**src/rtl/toom3_clmul_scheduler.sv**
```systemverilog
// Sequencer for a 3x3-limb carry-less 3W x 3W multiply on one shared W x W clmul core.
// Optional macro TOOM3_SKIP_ZERO_LIMB_EN: products with an all-zero limb are skipped without using the core.
module toom3_clmul_scheduler #(
    parameter int W = 64
) (
    input  logic             clk,
    input  logic             rst,
    input  logic             start,
    input  logic [3*W-1:0]   a,
    input  logic [3*W-1:0]   b,
    output logic             busy,
    output logic             done,
    output logic [6*W-1:0]   c,
    output logic             core_start,
    output logic [W-1:0]     core_x,
    output logic [W-1:0]     core_y,
    input  logic             core_done,
    input  logic [2*W-1:0]   core_p,
    output logic [1:0]       dbg_state
);

`ifdef TOOM3_SKIP_ZERO_LIMB_EN
    localparam bit SKIP_EN = 1'b1;
`else
    localparam bit SKIP_EN = 1'b0;
`endif

    // Core handshake: core_start is a one-cycle pulse; core_x/core_y stay stable
    // until the core answers with a one-cycle core_done carrying core_p (latency >= 1).
    typedef enum logic [1:0] {IDLE, ISSUE, WAIT, DONE} state_t;

    state_t             state;
    logic [3*W-1:0]     a_q, b_q;
    logic [6*W-1:0]     acc;
    logic [3:0]         k;

    logic [3*W-1:0]     src_a, src_b;
    logic [3:0]         nk;
    logic [W-1:0]       nx, ny;
    logic               nskip;
    logic               cur_skip;
    logic [2:0]         sh;
    logic [6*W-1:0]     acc_next;
    logic               last;

    function automatic logic [1:0] idx_i(input logic [3:0] kk);
        if (kk >= 4'd6)      return 2'd2;
        else if (kk >= 4'd3) return 2'd1;
        else                 return 2'd0;
    endfunction

    function automatic logic [1:0] idx_j(input logic [3:0] kk);
        logic [3:0] r;
        r = kk - 4'd3 * {2'b00, idx_i(kk)};
        return r[1:0];
    endfunction

    function automatic logic [W-1:0] limb(input logic [3*W-1:0] v, input logic [1:0] sel);
        case (sel)
            2'd1:    return v[W +: W];
            2'd2:    return v[2*W +: W];
            default: return v[0 +: W];
        endcase
    endfunction

    // Operands for the next product; from IDLE they come straight from the inputs
    // because the latched copies are written on the same edge.
    always_comb begin
        src_a    = (state == IDLE) ? a : a_q;
        src_b    = (state == IDLE) ? b : b_q;
        nk       = (state == IDLE) ? 4'd0 : k + 4'd1;
        nx       = limb(src_a, idx_i(nk));
        ny       = limb(src_b, idx_j(nk));
        nskip    = SKIP_EN && ((nx == '0) || (ny == '0));
        cur_skip = SKIP_EN && ((core_x == '0) || (core_y == '0));
        sh       = {1'b0, idx_i(k)} + {1'b0, idx_j(k)};
        acc_next = acc ^ ({{(4*W){1'b0}}, core_p} << (W * sh));
        last     = (k == 4'd8);
    end

    assign dbg_state = state;

    always_ff @(posedge clk) begin
        if (rst) begin
            state      <= IDLE;
            busy       <= 1'b0;
            done       <= 1'b0;
            core_start <= 1'b0;
            core_x     <= '0;
            core_y     <= '0;
            c          <= '0;
            acc        <= '0;
            k          <= '0;
            a_q        <= '0;
            b_q        <= '0;
        end else begin
            core_start <= 1'b0;
            done       <= 1'b0;
            case (state)
                IDLE: begin
                    if (start) begin
                        a_q        <= a;
                        b_q        <= b;
                        acc        <= '0;
                        k          <= 4'd0;
                        core_x     <= nx;
                        core_y     <= ny;
                        core_start <= !nskip;
                        busy       <= 1'b1;
                        state      <= ISSUE;
                    end
                end
                ISSUE: begin
                    if (cur_skip) begin
                        if (last) begin
                            c     <= acc;
                            done  <= 1'b1;
                            state <= DONE;
                        end else begin
                            k          <= nk;
                            core_x     <= nx;
                            core_y     <= ny;
                            core_start <= !nskip;
                            state      <= ISSUE;
                        end
                    end else begin
                        state <= WAIT;
                    end
                end
                WAIT: begin
                    if (core_done) begin
                        acc <= acc_next;
                        if (last) begin
                            c     <= acc_next;
                            done  <= 1'b1;
                            state <= DONE;
                        end else begin
                            k          <= nk;
                            core_x     <= nx;
                            core_y     <= ny;
                            core_start <= !nskip;
                            state      <= ISSUE;
                        end
                    end
                end
                DONE: begin
                    busy  <= 1'b0;
                    state <= IDLE;
                end
                default: state <= IDLE;
            endcase
        end
    end

endmodule

```
**config.mk**
```make
export PLATFORM = asap7
export DESIGN_NAME = toom3_clmul_scheduler
export DESIGN_NICKNAME = d
export VERILOG_FILES = /design/src/rtl/toom3_clmul_scheduler.sv
export SDC_FILE = /design/constraint.sdc
export NUM_CORES = 2
export LEC_CHECK = 0
export ABC_AREA = 1
export BUFFER_PORTS_ARGS = -buffer_cell BUFx2_ASAP7_75t_R
export CORE_UTILIZATION = 35
export CORNER = BC
export DETAILED_ROUTE_END_ITERATION = 8
export PLACE_DENSITY = 0.54
export SYNTH_ARGS = -nofsm -noshare
export SYNTH_HDL_FRONTEND = slang
export SYNTH_SLANG_ARGS = --single-unit
export TNS_END_PERCENT = 100
```
**constraint.sdc**
```tcl
# times in ps, capacitances in fF
create_clock -name clk -period 330 [get_ports clk]
set_input_delay 33 -clock clk [delete_from_list [all_inputs] [get_ports clk]]
set_output_delay 33 -clock clk [all_outputs]
set_load 0.5 [all_outputs]
```
# Word level (Yosys, flattened, before mapping)

Cells that the tools add are included.

Flip-flop bits (word level): 1,289
Logic and storage cells: 81
Output and inout port bits: 517
Bits of input ports: 516

$mul: 2
Equal/unequal tests: 11
Shift operators: 1
Muxes and demuxes: 35
Add/subtract/negate cells: 4
Order comparisons: 4
Reductions and logical operators: 10
Bitwise operators: 3

Operators with widths:

| operator            | count |
|---|---|
| $mux 384            | 2 |
| $pmux 384 s2        | 1 |
| $pmux 64 s2         | 4 |
| $mux 192            | 2 |
| $mux 64             | 6 |
| $shl 128x9->384     | 1 |
| $xor 384x384->384   | 1 |
| $mux 4              | 4 |
| $mux 2              | 5 |
| $eq 2x2->1 const B  | 4 |
| $ge 4x2->1 const B  | 2 |
| $ge 4x3->1 const B  | 2 |
| $pmux 2 s4          | 1 |
| $pmux 4 s2          | 1 |
| $mux 1              | 7 |
| $eq 2x1->1 const B  | 3 |
| $ne 2x2->1 const B  | 3 |
| $reduce_and 2->1    | 3 |
| $reduce_and 3->1    | 2 |
| $add 4x1->4 const B | 1 |
| $eq 4x4->1 const B  | 1 |
| $mul 1x2->2 const A | 2 |
| $pmux 1 s2          | 2 |
| $reduce_and 4->1    | 1 |
| other kinds (6)     | 9 |

# Logic depth before layout (Yosys ltp)

Depth after elaboration: 12
Mapped depth: 14
Mapped depth without buffers: 11

# Least setup slack after synthesis

OpenSTA, ideal clock, no wires.

Kind: reg-to-reg
From: register state[1] (netlist: dbg_state[1])
To: register core_y[17]
Data arrival time: 246.6 ps
Slack: 68.0 ps
Stages on the path, launching flop included: 14
Required time: 314.6 ps
Library setup time: 15.4 ps
Cell sequence: DFFHQNx1 NAND2x2 BUFx3 OAI21x1 OAI21x1 BUFx3 AOI211x1 NOR2x1 OAI21x1 BUFx6f BUFx4f OAI21x1 NOR2x1 AOI21x1

Cells in the longest elaborated chain, start to end: 12
Elaborated cells between the ends (all ways): 22
Those cells by class: add/sub (1); mul (1); order compare (2); eq/ne (6); mux (9); reduce/logical (3)

Ends and longest elaborated chain:

| what                                            | line       | RTL |
|---|---|---|
| start, declared                                 | 32         | `state_t state;` |
| start signal, assigned                          | 85         | `state <= IDLE;` |
| start signal, assigned                          | 110        | `state <= ISSUE;` |
| start signal, assigned                          | 118        | `state <= DONE;` |
| $logic_not 2->1                                 | 70, 71, 99 |  |
| $mux 4                                          | 71         | `nk = (state == IDLE) ? 4'd0 : k + 4'd1;` |
| $ge 4x2->1                                      | 48         | `else if (kk >= 4'd3) return 2'd1;` |
| $mux 1                                          | 48         |  |
| $mux 2                                          | 47         | `if (kk >= 4'd6) return 2'd2;` |
| $mul 1x2->2                                     | 54         | `r = kk - 4'd3 * {2'b00, idx_i(kk)};` |
| $sub 2x2->2                                     | 54         |  |
| $eq 2x2->1 / $eq 2x1->1 (equally long branches) | 59         | `case (sel)` |
| $pmux 64 s2                                     | 59         |  |
| $mux 64                                         | -          |  |
| $mux 64                                         | 131        | `if (core_done) begin` |
| $pmux 64 s2                                     | 99         | `case (state)` |
| end signal, assigned                            | 107        | `core_y <= ny;` |
| end signal, assigned                            | 122        | `core_y <= ny;` |
| end signal, assigned                            | 140        | `core_y <= ny;` |
| end, declared                                   | 16         | `output logic [W-1:0] core_y,` |

Several ways; a longest one is shown, not always the timed one. The select of a mux whose other input is x is not followed.
A chain may end at the register's enable or synchronous reset.

# Worst setup path in the final report

From: register k[0]
To: register acc[344]

Cells in the longest elaborated chain, start to end: 10
Elaborated cells between the ends (all ways): 11
Those cells by class: add/sub (2); mul (1); order compare (2); shift (1); mux (4); bitwise (1)

Ends and longest elaborated chain:

| what                   | line | RTL |
|---|---|---|
| start, declared        | 35   | `logic [3:0] k;` |
| start signal, assigned | 120  | `k <= nk;` |
| start signal, assigned | 138  | `k <= nk;` |
| $ge 4x2->1             | 48   |  |
| $mux 1                 | 48   |  |
| $mux 2                 | 47   |  |
| $mul 1x2->2            | 54   |  |
| $sub 2x2->2            | 54   |  |
| $add 2x2->3 *          | 76   | `sh = {1'b0, idx_i(k)} + {1'b0, idx_j(k)};` |
| $shl 128x9->384 *      | 77   | `acc_next = acc ^ ({{(4*W){1'b0}}, core_p} << (W * sh));` |
| $xor 384x384->384 *    | 77   |  |
| $mux 384 *             | 131  |  |
| $pmux 384 s2 *         | 99   |  |
| end signal, assigned   | 132  | `acc <= acc_next;` |
| end, declared          | 34   | `logic [6*W-1:0] acc;` |

Mark *: on every way between the ends. The rest lies on a longest branch, timed or not. The select of a mux whose other input is x is not followed.

==> impl_metrics.csv <==
group,metric,value,unit
status,status,"finished with violations",
status,violations,"setup timing",
floorplanning,start_util,35.1,%
floorplanning,die_y,54.7,um
clock_network,root_buffer,"BUFx16f",
final_layout,drive_gt1_share,53.5,%
clock_network,cts.path.max_buffers,3,
floorplanning,dieArea,3000,um2
clock_network,cts.sink_count,1289,
clock_network,cts_tree,"built",
job,cap_violations,0,
yosys,ys_ff_latch,1289,
yosys,synth_cells,7937,
detailed_routing,viasPerCell,7.30,
sta,setup_tns,-9.98,ps
power,ir_worst_vdd,7690,uV
yosys,synth_largest_area_cell,"DFFHQNx1",
yosys,synthDistinctLibCells,26,
worst_setup_path,crit_required,399,ps
yosys,synth_nets,8453,
sta,slew_viol_final,0,
detailed_routing,m4WireLength,3940,um
final_layout,final_cells,11200,
worst_setup_path,critPathArrivalTime,403,ps
sta,setup_ws,-4.17,ps
yosys,synth_top_cell_area_share,38.6,%
yosys,netlist_area,974,um2
global_routing,grt_pass1_wl,45400,um
worst_hold_path,hold_depth,5,
clock_network,path_clk_slew,17,ps
final_layout,fill_cells,13700,
worst_setup_path,r2r_slack,-4,ps
worst_setup_path,r2r_cells,7,
sta,finalCritPeriodShare,101,%
detailed_routing,drcViolationCount,0,
floorplanning,io_pins,1033,
place,placed_area,1040,um2
detailed_routing,wirelength,32200,um
sta,hold_ws,4.09,ps
detailed_routing,wl_m3,15600,um
worst_setup_path,cp-start-kind,"flip-flop",
yosys,avgSynthCellArea,0.123,um2
clock_network,cts-buffers-inserted,75,
place,dp.cells,9104,
floorplanning,coreArea,2770,um2
global_routing,overflow,0,
worst_hold_path,min_path_type,"input port to flip-flop",
detailed_routing,wire_per_inst,2.87,um
sta,finalSetupViolCount,3,
final_layout,num_antenna_cells,0,
place,gp_congestion,0.587,
sta,fin_skew,10.1,ps
place,dp_hpwl,21800,um
yosys,ys_seq_area_share,38.6,%
yosys,synthTopCellsByCount,"OA21x2, DFFHQNx1, INVx1, BUFx2, AO21x1",
yosys,ys_dominant_reg_cell,"DFFHQNx1",
final_layout,final_area,1230,um2
global_routing,grt_pass1_vias,73000,
yosys,synth.most_common_cell,"OA21x2",
global_routing,grt_max_degree,109,
yosys,async_reset_ff_share,0,%
yosys,yosysWarnings,1,
final_layout,nets,11100,
clock_network,clock_latency,81,ps
detailed_routing,ant_nets,0,
global_routing,grt_usage,12.2,%
detailed_routing,via_count,81900,
floorplanning,fp.dieW,54.7,um
power,power,18.1,mW
detailed_routing,drt_pass1_iterations,4,
place,numPortBuffers,1032,
worst_setup_path,critPathKind,"flip-flop to flip-flop",
power,p_leak,839,nW
floorplanning,row_count,195,
sta,finalHoldViolCount,0,
power,powerDensity,14700,nW/um2
worst_setup_path,path_max_fanout,76,
worst_setup_path,cp-end-kind,"flip-flop",
detailed_routing,wl_m2,11600,um
final_layout,area_growth,26.4,%
detailed_routing,drtIter0Drc,1339,
sta,period_needed,334,ps
clock_network,cts_max_level,3,
sta,relSlewSlack,14.8,%
sta,fmax,2990,MHz
yosys,netlist_top_cells_area,"DFFHQNx1, OA21x2, XOR2x2",
sta,tightestPinTransition,273,ps
critical path, cell delays in order (launching register included):
cell and delay (ps):
DFFHQNx3 59, BUFx6f 21, AND2x2 52, AO21x1 27
AND3x1 21, XOR2x2 25, AO22x1 15, AND2x2 15
cell type report:
cell class	count	area, um2	area share (%)
sequential	1289	376	30.6
tap	587	17.1	1.39
timing repair buffer	3226	246	20.0
clock inverter	18	3.32	0.270
clock buffer	118	39.4	3.20
multi-input combinational	4809	497	40.4
inverter	1171	51.5	4.19
path summary, 6_finish.rpt:
check                            endpoint                    start
hold reg to reg   core_y[19]$_SDFFE_PP0P_  core_y[19]$_SDFFE_PP0P_
setup / recovery    acc[344]$_SDFFE_PP0P_        k[0]$_SDFFE_PP0P_
setup reg to reg    acc[344]$_SDFFE_PP0P_        k[0]$_SDFFE_PP0P_
hold / removal       b_q[44]$_SDFFE_PP0P_                    b[44]
what timing repair did:
item | in CTS | in global routing
setup buffers | 0 | 14
resized for setup | 0 | 23
hold endpoints to repair | 781 | 112
hold buffers | 1849 | 112
setup endpoints to repair | 0 | 204
sequential cells by signal, indices dropped and copies added (netlist names):
register	flops
acc	384
c	384
a_q	192
b_q	192
core_x	64
core_y	64
k	4
dbg_state	2
busy	1
core_start	1
done	1
placed cells by master (no fill, tap or decap), drive strengths merged:
cell     count
OA211      131
NAND2      561
AND3       475
BUF       3344
NAND3        2
AOI21      194
AOI211       2
CKINVDC      6
AO221       33
INV       1183
XOR2       379
NOR3         1
AO21       593
AND2       359
OA21      1430
OAI21       73
AND5         2
AO22       291
NOR2       283
DFFHQN    1289
per-layer routing:
layer	vias to the layer above	track usage (%)	part of all wire, %
M5	14	2.59	3.1
M4	707	4.71	12
M2	45000	27.1	36
M3	5084	25.1	48
M7	-	0.0987	0.093
M6	6	0	0.0031
M1	31000	-	-
stage by stage:
step                      utilization [%]  setup WS (ps)
after floorplan                         -           68.0
after global placement               37.6           16.5
after detailed placement             37.6           13.2
after CTS                            44.0           2.22
after global routing                 44.3         -0.525
final                                44.3          -4.17
kinds of logic (layout without fill, tap and decap cells):
group | after synthesis | in the layout | synth area share (%)
XOR/XNOR | 379 | 379 | 6.24
buffers and inverters | 1839 | 4533 | 10.5
AND/OR/NAND/NOR | 1683 | 1683 | 15.2
flip-flops | 1289 | 1289 | 38.6
AO/OA/AOI/OAI | 2747 | 2747 | 29.5
power breakdown:
group / total (mW) / internal, mW / leakage, nW / switching [mW]
registers: 6.60 / 6.44 / 211 / 0.160
logic: 5.59 / 2.80 / 586 / 2.79
clock network: 5.94 / 3.57 / 41.8 / 2.37
total: 18.1 / 12.8 / 839 / 5.32
No activity file was read; power rests on OpenSTA's default activity.
